`src/rtl/panel_jam_seq_pkg.sv`:
```
// panel_pkg: shared front-panel modes, sequencer states and default 8080 opcodes
package panel_pkg;
    typedef enum logic {PM_EXAMINE, PM_EXAMINE_NEXT} mode_t;
    typedef enum logic [1:0] {S_IDLE, S_FEED, S_DRAIN, S_DONE} state_t;
    localparam logic [7:0] OP_JMP = 8'hC3;
    localparam logic [7:0] OP_NOP = 8'h00;
endpackage

```
`src/rtl/panel_jam_seq_rd_edge_detect.sv`:
```
// rd_edge_detect: registered previous rd with rise/fall strobes
module rd_edge_detect (
    input  logic clk,
    input  logic reset,
    input  logic rd,
    output logic rise,
    output logic fall
);
    logic prev_rd;
    always_ff @(posedge clk) prev_rd <= reset ? 1'b0 : rd;
    assign rise = rd & ~prev_rd;
    assign fall = ~rd & prev_rd;
endmodule

```
`src/rtl/panel_jam_seq.sv`:
```
// panel_jam_seq: jams JMP+address or a NOP run onto the CPU data-in bus, one byte per read
module panel_jam_seq
    import panel_pkg::*;
#(
    parameter int ADDR_W = 16,
    parameter int DATA_W = 8,
    parameter logic [DATA_W-1:0] JMP_OP = DATA_W'(OP_JMP),
    parameter logic [DATA_W-1:0] NOP_OP = DATA_W'(OP_NOP),
    parameter int CNT_W = 8
) (
    input  logic              clk,
    input  logic              reset,
    input  logic              cmd_valid,
    output logic              cmd_ready,
    input  logic              cmd_mode,
    input  logic [ADDR_W-1:0] cmd_addr,
    input  logic [CNT_W-1:0]  cmd_count,
    input  logic              abort,
    input  logic              rd,
    output logic [DATA_W-1:0] data_out,
    output logic              jam_active,
    output logic              done
);
    typedef logic [CNT_W:0] idx_t;
    localparam idx_t EX_LEN = idx_t'(ADDR_W / DATA_W + 1);
    state_t            state;
    mode_t             mode_r;
    logic [ADDR_W-1:0] addr_sr;
    idx_t              len;
    idx_t              idx;
    logic              rise;
    logic              fall;
    rd_edge_detect u_edge (
        .clk  (clk),
        .reset(reset),
        .rd   (rd),
        .rise (rise),
        .fall (fall)
    );
    always_ff @(posedge clk) begin
        if (reset) begin
            state      <= S_IDLE;
            cmd_ready  <= 1'b1;
            jam_active <= 1'b0;
            done       <= 1'b0;
            data_out   <= '0;
            mode_r     <= PM_EXAMINE;
            addr_sr    <= '0;
            len        <= '0;
            idx        <= '0;
        end else if (abort && state != S_IDLE) begin
            state      <= S_IDLE;
            cmd_ready  <= 1'b1;
            jam_active <= 1'b0;
            done       <= 1'b0;
        end else begin
            case (state)
                S_IDLE: if (cmd_valid) begin
                    mode_r     <= mode_t'(cmd_mode);
                    addr_sr    <= cmd_addr;
                    idx        <= '0;
                    len        <= !cmd_mode ? EX_LEN : (cmd_count == '0) ? idx_t'(1) : idx_t'(cmd_count);
                    data_out   <= cmd_mode ? NOP_OP : JMP_OP;
                    state      <= S_FEED;
                    cmd_ready  <= 1'b0;
                    jam_active <= 1'b1;
                end
                S_FEED: if (rise) begin
                    idx <= idx + 1'b1;
                    if (idx + 1'b1 == len) begin
                        state <= S_DRAIN;
                    end else begin
                        data_out <= (mode_r == PM_EXAMINE) ? addr_sr[DATA_W-1:0] : NOP_OP;
                        addr_sr  <= addr_sr >> DATA_W;
                    end
                end
                S_DRAIN: if (fall || !rd) begin
                    state      <= S_DONE;
                    jam_active <= 1'b0;
                    done       <= 1'b1;
                end
                S_DONE: begin
                    state     <= S_IDLE;
                    done      <= 1'b0;
                    cmd_ready <= 1'b1;
                end
                default: state <= S_IDLE;
            endcase
        end
    end
endmodule

```
`config.mk`:
```
export PLATFORM = asap7
export DESIGN_NAME = panel_jam_seq
export DESIGN_NICKNAME = d
export VERILOG_FILES = /design/src/rtl/panel_jam_seq_pkg.sv /design/src/rtl/panel_jam_seq_rd_edge_detect.sv /design/src/rtl/panel_jam_seq.sv
export SDC_FILE = /design/constraint.sdc
export NUM_CORES = 1
export LEC_CHECK = 0
export BUFFER_PORTS_ARGS = -buffer_cell BUFx2_ASAP7_75t_R
export CELL_PAD_IN_SITES_DETAIL_PLACEMENT = 1
export CELL_PAD_IN_SITES_GLOBAL_PLACEMENT = 1
export CORE_MARGIN = 1.2
export CORE_UTILIZATION = 46
export CORNER = BC
export DETAILED_ROUTE_END_ITERATION = 10
export PLACE_DENSITY = 0.84
export SETUP_SLACK_MARGIN = 5.0
export SLEW_MARGIN = 20
export SYNTH_ARGS = -nofsm -noshare
export SYNTH_HDL_FRONTEND = slang
export SYNTH_SLANG_ARGS = --single-unit
```
`constraint.sdc`:
```
# times in ps, capacitances in fF
create_clock -name clk -period 310 [get_ports clk]
set_input_delay 46.5 -clock clk [delete_from_list [all_inputs] [get_ports clk]]
set_output_delay 46.5 -clock clk [all_outputs]
set_load 1 [all_outputs]
```
-- Yosys cells after proc, flatten, opt, wreduce, memory -nomap -nowiden
Cells that the tools add are included.
- RAM bits: 0
- logic and storage cells: 70
- latch bits: 0
- flip-flop bits (word level): 49
- memories kept: 0
- output and inout port bits: 11
- bits in read-only memories: 0
- shift-type cells: 0
- multiplexer cells: 27
- divide/modulo/power cells: 0
- eq/ne operators: 9
- $add $sub $neg: 1
- $mul: 0
- $lt $le $gt $ge: 0
- bitwise logic cells: 5
- reductions and logical operators: 18
- operator list (operator ; number):
    two-way mux 8 bit ; 7
    two-way mux 16 bit ; 3
    one-hot mux 16 bit (2 select lines) ; 1
    two-way mux 9 bit ; 2
    one-hot mux 9 bit (2 select lines) ; 1
    one-hot mux 8 bit (2 select lines) ; 1
    inequality test 2 bit, second input constant ; 5
    nonzero test 2 bit ; 5
    adder 9 x 1 -> 9 bit, second input constant ; 1
    == test 9 bit ; 1
    zero test 8 bit ; 1
    two-way mux 2 bit ; 4
    one-hot mux 2 bit (4 select lines) ; 1
    AND reduction 4 bit ; 2
    one-hot mux 1 bit (2 select lines) ; 3
    AND reduction 3 bit ; 2
    AND reduction 5 bit ; 1
    == test 2 bit, second input constant ; 2
    two-way mux 1 bit ; 4
    AND reduction 2 bit ; 2
    NOT 1 bit ; 3
    AND 1 bit ; 2
    == test 2 x 1 -> 1 bit, second input constant ; 1
    zero test 2 bit ; 1
    other kinds (4) ; 4

-- Depth between registers and ports, before layout
Gate-level depths: netlist (run 1).
- depth in word-level cells: 5
- depth in mapped cells: 10
- mapped depth without buffers: 7

-- Modules after synthesis
From an unflattened synthesis (run 1), not the netlist that was laid out.
- cells, all modules: 316
- area total of the unflattened synthesis: 40.241 µm²
- by module, submodules not included (module ; instances ; area an instance (µm²) ; seq. area each (µm²) ; cells an instance):
    panel_jam_seq ; 1 ; 39.512 ; 13.705 ; 311
    rd_edge_detect ; 1 ; 0.729 ; 0.292 ; 5

-- Worst setup path before layout (run 1)
No wires, ideal clock.
- path type: register to register
- from: reg idx[2]
- to: reg addr_sr[0]
- slack: 47.5 ps
- stages on the path, launching flop included: 11
- arrival: 247.4 ps
- path buffers: 3
- library setup time: 15.2 ps
- period minus slack after synthesis: 262.5 ps
- path through: DFFHQNx1 > BUFx6f > OR4x2 > BUFx6f > NOR2x2 > XNOR2x2 > OR4x2 > NOR3x2 > OR2x6 > BUFx6f > OA211x2
- longest elaborated chain between the ends: 4
- ends and longest elaborated chain (what ; RTL line ; source):
    start, declared ; panel_jam_seq.sv:30 ; idx_t idx;
    start signal, assigned ; panel_jam_seq.sv:69 ; idx <= idx + 1'b1;
    adder 9 x 1 -> 9 bit ; panel_jam_seq.sv:70 ; if (idx + 1'b1 == len) begin
    == test 9 bit ; panel_jam_seq.sv:70 ;
    inequality test 2 bit (no source line) ; - ;
    AND reduction 5 bit (no source line) ; - ;
    end signal, assigned ; panel_jam_seq.sv:60 ; addr_sr <= cmd_addr;
    end signal, assigned ; panel_jam_seq.sv:74 ; addr_sr <= addr_sr >> DATA_W;
    end, declared ; panel_jam_seq.sv:28 ; logic [ADDR_W-1:0] addr_sr;
Every way passes these cells.
A chain may end at the register's enable or synchronous reset.

-- Worst setup path in the final report (run 1)
- from: reg idx[1]
- to: reg addr_sr[0]
The elaborated chain is that of the path after synthesis.

==> metrics.log, run 1 <==
INFO  metric grt_setup_unrepaired = no
INFO  metric final-max-slew-violation-count = 0
INFO  metric worst_slew_margin_relative_to_its_limit = 63.8%
INFO  metric grtUsageTotal = under 10%
INFO  metric synth_area_leader_cell = DFFHQNx1_ASAP7_75t_R
INFO  metric drt_pre_antenna_iters = 2
INFO  metric postCtsSetupBuffers = 0
INFO  metric cts_repair_resize_count = 0
INFO  metric timing.final.crit_share = 90.0%
INFO  metric fp.dieW = around 12 um
INFO  metric async_sr_flop_fraction = 0%
INFO  metric synth_nets = 366
INFO  metric finalClockSkew = between 4 and 5 ps
INFO  metric timing.final.setup_violations = 0
INFO  metric crit_path_max_fo = 24
INFO  metric r2r_slack = 31 ps
INFO  metric port_buffers = 40
INFO  metric dieArea = 143 um2
INFO  metric max-vdd-ir-drop = about 2.8 mV
INFO  metric postSynthRegisterBits = 48
INFO  metric num-nets-final = between 300 and 400
INFO  metric synth-xor-area-share = between 4 and 5%
INFO  metric first_global_vias = roughly 3000
INFO  metric cts_inserted_buffers = 5
INFO  metric die_h = between 10 and 15 um
INFO  metric stdcell_area = ~46 um2
INFO  metric antenna_violating_nets_post_route = 0
INFO  metric endpoint_of_the_worst_hold_timing_path = u_edge.prev_rd$_SDFF_PP0_
INFO  metric top_cells_by_instance_count_after_synthesis = 48 x DFFHQNx1_ASAP7_75t_R, 33 x NOR2x1_ASAP7_75t_R, 30 x OAI21x1_ASAP7_75t_R, 29 x INVx1_ASAP7_75t_R, 24 x AO21x1_ASAP7_75t_R
INFO  metric setup.worst_path.end_class = flop
INFO  metric r2r-end = addr_sr[0]$_SDFFE_PP0P_
INFO  metric path_common_cell = OR4x2_ASAP7_75t_R
INFO  metric vias_per_cell = 6.90
INFO  metric fmaxAchievable = around 3600 MHz
INFO  metric yosysUniqueCellTypes = 35
INFO  metric hold_path_cells = 2
INFO  metric postCtsHoldBufs = 0
INFO  metric finalHoldViolCount = 0
INFO  metric cts_num_sinks = 48
INFO  metric place_congestion = 0.546
INFO  metric floorplan.core_area = just under 90 um2
INFO  metric clk_pin_slew_worst_paths = ~36 ps
INFO  metric gr-total-overflow = 0
INFO  metric synth.yosys.seq_area_share = 33.2%
INFO  metric rr_startpoint = idx[1]$_SDFFE_PP0P_
INFO  metric post_route_cells_drive_above_1_share = a little over a third
INFO  metric setup_tns = 0 ps
INFO  metric timing_worst_slew_pin_value = around 120 ps
INFO  metric period_minus_slack = 279 ps
INFO  metric leakage = ~28 nW
INFO  metric num_rows = 34
INFO  metric synthesis.area_per_instance = ~0.13 um2
INFO  metric worst_ep_arrival_time = approximately 310 ps
INFO  metric reg2regPathDepth = 7
INFO  metric crit_chain = OR4x2, NOR2x1, XNOR2x2, OR4x2, NOR3x2, OR2x6, OA211x2
INFO  metric num-fill-cells = 625
INFO  metric grt_start_max_net_pins = 27
INFO  metric most_instantiated_library_cell_after_synthesis = DFFHQNx1_ASAP7_75t_R
INFO  metric worst_setup_path_start_kind = flop
INFO  metric power_per_cell_area = approximately 11000 nW/um2
INFO  metric hp-start = rd
INFO  metric ys_warn_count = 1
INFO  metric drt_iter0_drc = 47
INFO  metric first_pass_grt_wire_length = 1440 um
INFO  metric synth_fa_ha_area_share = 0%
INFO  metric clock_path_buffers = 2
INFO  metric start_util = between 40% and 50%
INFO  metric combined_area_of_all_synthesized_cells = ~42 um2
INFO  metric total_placed_instance_area = approximately 45 um2
INFO  metric synth-main-ff-cell = DFFHQNx1_ASAP7_75t_R
INFO  metric yosys.area_share.simple = between 20% and 30%
INFO  metric tritoncts = done
INFO  metric hpwlAfterDp = 651 um
INFO  metric max-cap-violations = 0
INFO  metric post-route-drc-count = 0
INFO  metric combinational_family_with_the_most_area_after_synthesis = compound AO/OA/AOI/OAI gates
INFO  metric detail_route.wl_per_cell = 1.97 um
INFO  metric routed-via-count = about 3000
INFO  metric synth_compound_gate_area_share = between 20% and 30%
INFO  metric io-pin-count = 41
INFO  metric syn_to_final_growth = 9.72%
INFO  metric timing.critical_path.required = 345 ps
INFO  metric timing.critical_path.slowest_stage_cell = DFFHQNx1_ASAP7_75t_R
INFO  metric clock_tree.root_cell = BUFx2_ASAP7_75t_R
INFO  metric criticalPathCategory = flop to flop
INFO  metric drt-total-wl = 854 um
INFO  metric min-delay-path-class = input pin to flop
INFO  metric cts_max_level = 2
INFO  metric run_status = finished clean
INFO  metric synth_area_leaders = DFFHQNx1_ASAP7_75t_R 33%, OAI21x1_ASAP7_75t_R 8.3%, NOR2x1_ASAP7_75t_R 6.9%, AO21x1_ASAP7_75t_R 5.0%, OA211x2_ASAP7_75t_R 4.7%
INFO  metric area_share_of_the_leading_cell_type_in_the_synthesized_netlist = 33.2%
INFO  metric insertion_delay_to_the_later_sink_of_the_worst_skew_pair = 44 ps
INFO  metric instance_count_of_the_mapped_netlist = between 300 and 400
INFO  metric crit_path_max_incr_delay = 56 ps
INFO  metric antenna_cells = 0
-- placed cells by master, fill, tap and decap left out, types with 4 or more instances in the layout --
| cell type | netlist | layout |
|---|---|---|
| XOR2x2_ASAP7_75t_R | 4 | 4 |
| INVx1_ASAP7_75t_R | 29 | 29 |
| AND5x1_ASAP7_75t_R | 9 | 9 |
| BUFx2_ASAP7_75t_R | 22 | 45 |
| OAI21x1_ASAP7_75t_R | 30 | 30 |
| AO21x2_ASAP7_75t_R | 5 | 5 |
| NAND2x1_ASAP7_75t_R | 14 | 14 |
| OA21x2_ASAP7_75t_R | 18 | 18 |
| NOR2x1_ASAP7_75t_R | 33 | 33 |
| OR2x2_ASAP7_75t_R | 5 | 5 |
| DFFHQNx1_ASAP7_75t_R | 48 | 48 |
| AND2x2_ASAP7_75t_R | 7 | 7 |
| OA211x2_ASAP7_75t_R | 17 | 17 |
| AOI21x1_ASAP7_75t_R | 8 | 8 |
| XNOR2x2_ASAP7_75t_R | 6 | 6 |
| OR3x1_ASAP7_75t_R | 9 | 9 |
| OR4x1_ASAP7_75t_R | 6 | 6 |
| AO21x1_ASAP7_75t_R | 24 | 24 |
| AND3x1_ASAP7_75t_R | 19 | 19 |
| BUFx3_ASAP7_75t_R | 1 | 9 |
-- logic make-up after synthesis --
family | count (synthesis)
buf+inv | 57
simple gates | 113
flops | 48
compound gates | 107
xor+xnor | 11
-- area by class of cell --
cell class / count / area, um2 / area share [%]
multi-input cells: 231 / 24.5 / 52.9
clock inverters: 3 / 0.467 / 1.01
repair buffers: 49 / 3.70 / 8.01
clock buffers: 5 / 0.365 / 0.788
inverters: 29 / 1.27 / 2.74
flip-flops and latches: 48 / 14.0 / 30.3
well taps: 68 / 1.98 / 4.29
-- where the power goes --
group | switching [mW] | leakage (nW) | internal (mW)
registers | 0.0140 | 7.80 | 0.253
clock network | 0.0851 | 0.409 | 0.0297
logic | 0.0622 | 19.9 | 0.0513
-- registers in the layout, summed over array words and instances (netlist names) --
signal	flops
addr_sr	16
cmd_ready	1
data_out	8
done	1
idx	9
jam_active	1
len	8
mode_r	1
state	2
u_edge.prev_rd	1
-- critical path, delay by kind of cell (launching register included) --
| family | cells | cell delay, ps |
|---|---|---|
| compound gates | 1 | 26 |
| simple gates | 5 | 151 |
| flops | 1 | 56 |
| xor+xnor | 1 | 30 |
-- how the worst max path moves through the flow --
| stage | from | to | slack [ps] |
|---|---|---|---|
| after floorplan | idx[2]$_SDFFE_PP0P_ | addr_sr[0]$_SDFFE_PP0P_ | 47 |
| after global placement | idx[1]$_SDFFE_PP0P_ | addr_sr[6]$_SDFFE_PP0P_ | 35 |
| after detailed placement | idx[1]$_SDFFE_PP0P_ | data_out[7]$_SDFFE_PP0P_ | 32 |
| after CTS | idx[1]$_SDFFE_PP0P_ | addr_sr[1]$_SDFFE_PP0P_ | 34 |
| after global routing | idx[1]$_SDFFE_PP0P_ | addr_sr[1]$_SDFFE_PP0P_ | 25 |
| final | idx[1]$_SDFFE_PP0P_ | addr_sr[0]$_SDFFE_PP0P_ | 31 |
-- metrics by stage --
stage / hold WS (ps) / utilization, % / std cells / total power [mW] / setup slack (ps)
after floorplan: 34.0 / - / 336 / 0.370 / 47.5
after global placement: 34.9 / 52.0 / 425 / 0.388 / 34.8
after detailed placement: 35.2 / 52.0 / 425 / 0.390 / 31.8
after CTS: 15.0 / 53.0 / 433 / 0.498 / 34.2
after global routing: 13.8 / 53.0 / 433 / 0.511 / 24.7
final: 15.3 / 53.0 / 433 / 0.495 / 30.9
-- routing by layer --
layer	GRT usage, %	share of wire (%)	routed length, um
M7	0	0	0
M6	0	0	0
M5	1.85	3.0	26
M4	2.50	7.3	62
M3	14.9	49	417
M2	16.6	41	348
(Power assumes the default switching activity.)
==> inputs of run 2 (changes only) <==
--- a/config.mk
+++ b/config.mk
@@ -12,6 +12,7 @@
 export CORE_UTILIZATION = 46
 export CORNER = BC
 export DETAILED_ROUTE_END_ITERATION = 10
+export HOLD_SLACK_MARGIN = 15.0
 export PLACE_DENSITY = 0.84
 export SETUP_SLACK_MARGIN = 5.0
 export SLEW_MARGIN = 20
==> constraint.sdc (replaced) <==
# times in ps, capacitances in fF
create_clock -name clk -period 310 [get_ports clk]
set_input_delay 31 -clock clk [delete_from_list [all_inputs] [get_ports clk]]
set_output_delay 31 -clock clk [all_outputs]
set_load 1 [all_outputs]
==> metrics.log, run 2 (synthesized netlist as in run 1, its figures left out) <==
INFO  metric run_status = finished clean
INFO  metric clock_path_buffers = 2
INFO  metric detail_route.wl_per_cell = roughly 1.9 um
INFO  metric routed-via-count = between 3000 and 4000
INFO  metric insertion_delay_to_the_later_sink_of_the_worst_skew_pair = between 40 and 50 ps
INFO  metric layout.cells.most_common = BUFx2_ASAP7_75t_R
INFO  metric path_common_cell = OR4x2_ASAP7_75t_R
INFO  metric route.m3.wl = 443 um
INFO  metric gr-total-overflow = 0
INFO  metric timing.critical_path.slowest_stage_cell = DFFHQNx1_ASAP7_75t_R
INFO  metric first_pass_grt_wire_length = 1450 um
INFO  metric period_minus_slack = roughly 280 ps
INFO  metric num-fill-cells = 640
INFO  metric hpwlAfterDp = between 600 and 700 um
INFO  metric reg_top3 = addr_sr: 16 flops, idx: 9 flops
INFO  metric worst_slew_margin_relative_to_its_limit = a little under three fifths
INFO  metric largest_register = addr_sr
INFO  metric fp.dieW = roughly 12 um
INFO  metric total_power = 507 uW
INFO  metric first_global_vias = 3028
INFO  metric timing.final.crit_share = about nine tenths
INFO  metric crit_path_max_fo = 24
INFO  metric port_buffers = 40
INFO  metric drt_pre_antenna_iters = 4
INFO  metric post-route-drc-count = 0
INFO  metric min-delay-path-class = input pin to flop
INFO  metric place_congestion = around 0.54
INFO  metric grtUsageTotal = 7.47%
INFO  metric worst_setup_path_start_kind = flop
INFO  metric antenna_violating_nets_post_route = 0
INFO  metric grt_setup_unrepaired = no
INFO  metric cts_max_level = 2
INFO  metric finalCoreUtilization = 54.2%
INFO  metric fmaxAchievable = around 3600 MHz
INFO  metric start_util = about 48%
INFO  metric criticalPathCategory = flop to flop
INFO  metric tritoncts = done
INFO  metric vias_per_cell = between 6 and 7
INFO  metric grt_start_max_net_pins = 31
INFO  metric clk_pin_slew_worst_paths = roughly 31 ps
INFO  metric drt-total-wl = roughly 870 um
INFO  metric cts_num_sinks = 48
INFO  metric leakage = 28.9 nW
INFO  metric die_h = 12.0 um
INFO  metric power_per_cell_area = 10700 nW/um2
INFO  metric worst_ep_arrival_time = 311 ps
INFO  metric max-cap-violations = 0
INFO  metric clock_tree.root_cell = BUFx2_ASAP7_75t_R
INFO  metric dieArea = about 140 um2
INFO  metric cts_repair_resize_count = 0
INFO  metric finalClockSkew = 4.42 ps
INFO  metric finalHoldViolCount = 0
INFO  metric drt-m2-wl = roughly 340 um
INFO  metric timing.final.setup_violations = 0
INFO  metric final-max-slew-violation-count = 0
INFO  metric num_rows = 34
INFO  metric setup.worst_path.end_class = flop
INFO  metric cts_inserted_buffers = 5
INFO  metric max_reg_flops = 16
INFO  metric m4RoutedLength = approximately 63 um
INFO  metric post_route_cells_drive_above_1_share = 38.1%
INFO  metric floorplan.core_area = around 87 um2
INFO  metric timing_worst_slew_pin_value = around 140 ps
INFO  metric io-pin-count = 41
INFO  metric crit_path_max_incr_delay = roughly 54 ps
INFO  metric setup_tns = 0 ps
INFO  metric crit_chain = OR4x2, NOR2x1, XNOR2x2, OR4x2, NOR3x2, OR2x6, OA211x2
INFO  metric max-vdd-ir-drop = approximately 3.8 mV
INFO  metric drt_iter0_drc = 48
INFO  metric syn_to_final_growth = 12.3%
INFO  metric timing.critical_path.required = 343 ps
INFO  metric mostFrequentLayoutCells = 63 x BUFx2_ASAP7_75t_R, 48 x DFFHQNx1_ASAP7_75t_R, 33 x NOR2x1_ASAP7_75t_R
INFO  metric antenna_cells = 0
INFO  metric num-nets-final = ~400
-- run 2: cell count changes in the layout (fill, tap and decap cells not counted) --
cell	change
BUFx12_ASAP7_75t_R	+1
BUFx2_ASAP7_75t_R	+18
CKINVDCx5p33_ASAP7_75t_R	-1
INVx3_ASAP7_75t_R	-2
-- run 2: path summary, 6_finish.rpt --
check,start,end,slack [ps],cells after the start
setup / recovery,idx[1]$_SDFFE_PP0P_,addr_sr[0]$_SDFFE_PP0P_,32,7
hold / removal,cmd_addr[5],addr_sr[5]$_SDFFE_PP0P_,17,4
setup reg to reg,idx[1]$_SDFFE_PP0P_,addr_sr[0]$_SDFFE_PP0P_,32,7
hold reg to reg,cmd_ready$_SDFFE_PP1P_,cmd_ready$_SDFFE_PP1P_,38,1
-- run 2: cell type report --
type	count	area, um2	share of cell area (%)
Sequential cell	48	14.0	29.6
Timing Repair Buffer	66	4.94	10.4
Inverter	29	1.27	2.68
Tap cell	68	1.98	4.19
Clock buffer	7	0.671	1.42
Multi-Input combinational cell	231	24.5	51.7
-- run 2: metal layers --
layer / track usage (%) / up-vias / part of all wire [%]
M1: - / 1247 / -
M6: 0 / 0 / 0
M7: 0 / - / 0
M4: 2.36 / 22 / 7.2
M5: 1.54 / 0 / 2.5
M3: 15.6 / 126 / 51
M2: 16.5 / 1676 / 39
-- run 2: through the flow --
stage | setup WS (ps) | instance area [um2] | std cells | hold WS, ps
floorplan | 47.5 | 42.1 | 336 | 34.0
global placement | 34.3 | 45.4 | 425 | 34.9
detailed placement | 31.6 | 45.4 | 425 | 36.4
CTS | 34.5 | 47.1 | 446 | 15.1
global route | 23.4 | 47.3 | 449 | 15.5
finish | 31.8 | 47.3 | 449 | 16.5
-- run 2: repair_timing --
action,4_1_cts,5_1_grt
hold buffers,14,3
endpoints found under the hold margin,15,3
setup buffers,0,0
-- run 2: where the power goes --
| part | total, mW | switching [mW] | internal, mW |
|---|---|---|---|
| combinational | 0.119 | 0.0634 | 0.0554 |
| clock | 0.121 | 0.0731 | 0.0480 |
| sequential | 0.267 | 0.0141 | 0.253 |
| total | 0.507 | 0.151 | 0.356 |
-- run 2: worst max-delay path: cells and delay by family, from the launching register on --
family / cells / cell delay, ps
xor gates and xnor gates: 1 / 30
and+or+nand+nor: 5 / 150
AOI/OAI and AO/OA: 1 / 26
DFF: 1 / 54
==> inputs of run 3 (changes only) <==
--- a/config.mk
+++ b/config.mk
@@ -6,7 +6,7 @@
 export NUM_CORES = 1
 export LEC_CHECK = 0
 export BUFFER_PORTS_ARGS = -buffer_cell BUFx2_ASAP7_75t_R
-export CELL_PAD_IN_SITES_DETAIL_PLACEMENT = 1
+export CELL_PAD_IN_SITES_DETAIL_PLACEMENT = 0
 export CELL_PAD_IN_SITES_GLOBAL_PLACEMENT = 1
 export CORE_MARGIN = 1.2
 export CORE_UTILIZATION = 46
==> metrics.log, run 3 (synthesized netlist as in run 1, its figures left out) <==
INFO  metric run_status = finished clean
INFO  metric cts_repair_resize_count = 0
INFO  metric r2r-end = addr_sr[7]$_SDFFE_PP0P_
INFO  metric largest_register = addr_sr
INFO  metric drt-total-wl = just under 800 um
INFO  metric endpoint_of_the_worst_hold_timing_path = mode_r$_SDFFE_PP0P_
INFO  metric setup.worst_path.end_class = flop
INFO  metric period_minus_slack = between 200 and 300 ps
INFO  metric cts_num_sinks = 48
INFO  metric max_reg_flops = 16
INFO  metric total_power = 507 uW
INFO  metric fp.dieW = between 10 and 15 um
INFO  metric hpwlAfterDp = ~580 um
INFO  metric fmaxAchievable = 3620 MHz
INFO  metric gr-total-overflow = 0
INFO  metric route.m3.wl = between 300 and 400 um
INFO  metric tritoncts = done
INFO  metric drt_pre_antenna_iters = 3
INFO  metric max-cap-violations = 0
INFO  metric start_util = between 40 and 50%
INFO  metric num-nets-final = ~410
INFO  metric port_buffers = 40
INFO  metric post_route_cells_drive_above_1_share = between 30% and 40%
INFO  metric reg2regPathDepth = 8
INFO  metric routed-via-count = ~3000
INFO  metric drt_iter0_drc = a little under 70
INFO  metric clk_pin_slew_worst_paths = roughly 32 ps
INFO  metric vias_per_cell = about 6.6
INFO  metric criticalPathCategory = flop to flop
INFO  metric finalClockSkew = approximately 4.1 ps
INFO  metric max-vdd-ir-drop = ~3.8 mV
INFO  metric finalHoldViolCount = 0
INFO  metric clock_path_buffers = 2
INFO  metric use_m3 = 14.0%
INFO  metric insertion_delay_to_the_later_sink_of_the_worst_skew_pair = 42 ps
INFO  metric worst_setup_path_start_kind = flop
INFO  metric rr_startpoint = idx[1]$_SDFFE_PP0P_
INFO  metric m4RoutedLength = 61 um
INFO  metric grtUsageTotal = ~7%
INFO  metric globalRoute.busiestLayer = M2
INFO  metric place_congestion = between 0.5 and 0.6
INFO  metric timing_worst_slew_pin_value = ~140 ps
INFO  metric r2r_slack = 34 ps
INFO  metric layout.cells.most_common = BUFx2_ASAP7_75t_R
INFO  metric die_h = 12.0 um
INFO  metric mostFrequentLayoutCells = 66 x BUFx2_ASAP7_75t_R, 48 x DFFHQNx1_ASAP7_75t_R, 33 x NOR2x1_ASAP7_75t_R
INFO  metric postCtsHoldBufs = 18
INFO  metric antenna_violating_nets_post_route = 0
INFO  metric min-delay-path-class = input pin to flop
INFO  metric cts_max_level = 2
INFO  metric cts_inserted_buffers = 5
INFO  metric io-pin-count = ~40
INFO  metric leakage = just under 30 nW
INFO  metric power_per_cell_area = between 10000 and 15000 nW/um2
INFO  metric final-max-slew-violation-count = 0
INFO  metric post-route-drc-count = 0
INFO  metric timing.final.crit_share = 89.1%
INFO  metric num_rows = 34
INFO  metric timing.critical_path.required = around 350 ps
INFO  metric clock_tree.root_cell = BUFx2_ASAP7_75t_R
INFO  metric finalCoreUtilization = between 50% and 60%
INFO  metric stdcell_area = ~48 um2
INFO  metric worst_slew_margin_relative_to_its_limit = between 50% and 60%
INFO  metric hp-start = cmd_mode
INFO  metric drt-m2-wl = between 300 and 400 um
INFO  metric reg_top3 = addr_sr: 16 flops, idx: 9 flops
INFO  metric first_global_vias = between 3000 and 4000
INFO  metric use_m2 = approximately 15%
INFO  metric grt_start_max_net_pins = 31
INFO  metric detail_route.wl_per_cell = around 1.8 um
INFO  metric first_pass_grt_wire_length = around 1300 um
INFO  metric syn_to_final_growth = 12.8%
INFO  metric floorplan.core_area = around 87 um2
INFO  metric total_placed_instance_area = around 45 um2
INFO  metric globalRoutem4Util = between 2 and 2.5%
INFO  metric crit_start = idx[1]$_SDFFE_PP0P_
INFO  metric antenna_cells = 0
INFO  metric timing.final.setup_violations = 0
INFO  metric crit_path_max_fo = 12
INFO  metric worst_ep_arrival_time = between 300 and 400 ps
INFO  metric grt_setup_unrepaired = no
INFO  metric postCtsSetupBuffers = 0
INFO  metric hold_path_cells = 2
INFO  metric setup_tns = 0 ps
INFO  metric hold-worst-slack = 16.5 ps
INFO  metric dieArea = about 140 um2
==> run 3: worst max-delay path by stage <==
stage	cells past startpoint	end
2_1_floorplan	10	addr_sr[0]$_SDFFE_PP0P_
3_3_place_gp	8	addr_sr[6]$_SDFFE_PP0P_
3_5_place_dp	8	addr_sr[7]$_SDFFE_PP0P_
4_1_cts	8	addr_sr[7]$_SDFFE_PP0P_
5_1_grt	8	addr_sr[0]$_SDFFE_PP0P_
6_report	8	addr_sr[7]$_SDFFE_PP0P_
==> run 3: final cells by class <==
| type | instances | area, um2 |
|---|---|---|
| Clock buffer | 7 | 0.671 |
| Fill cell | 495 | 39.7 |
| Inverter | 29 | 1.27 |
| Multi-Input combinational cell | 231 | 24.5 |
| Sequential cell | 48 | 14.0 |
| Tap cell | 68 | 1.98 |
| Timing Repair Buffer | 69 | 5.16 |
==> run 3: power breakdown <==
part | internal [mW] | switching (mW)
Combinational | 0.0560 | 0.0626
Clock | 0.0480 | 0.0738
Sequential | 0.253 | 0.0140
Total | 0.357 | 0.150
==> run 3: worst max-delay path, cell delays in order (launching register included) <==
cell,delay (ps)
DFFHQNx1_ASAP7_75t_R,55
OR4x2_ASAP7_75t_R,53
NOR2x1_ASAP7_75t_R,27
XNOR2x2_ASAP7_75t_R,30
OR4x2_ASAP7_75t_R,33
NOR3x2_ASAP7_75t_R,12
BUFx3_ASAP7_75t_R,26
OAI21x1_ASAP7_75t_R,9
OA211x2_ASAP7_75t_R,26
==> run 3: layer usage <==
metal | vias up | part of all wire, %
M5 | 0 | 3.1
M7 | - | 0
M1 | 1253 | -
M6 | 0 | 0
M2 | 1603 | 41
M4 | 23 | 7.7
M3 | 117 | 49
==> run 3: stage by stage <==
step           setup slack (ps)  instances
6_report                   33.7        452
5_1_grt                    24.9        452
4_1_cts                    35.5        450
3_5_place_dp               31.9        425
3_3_place_gp               34.3        425
2_1_floorplan              47.5        336
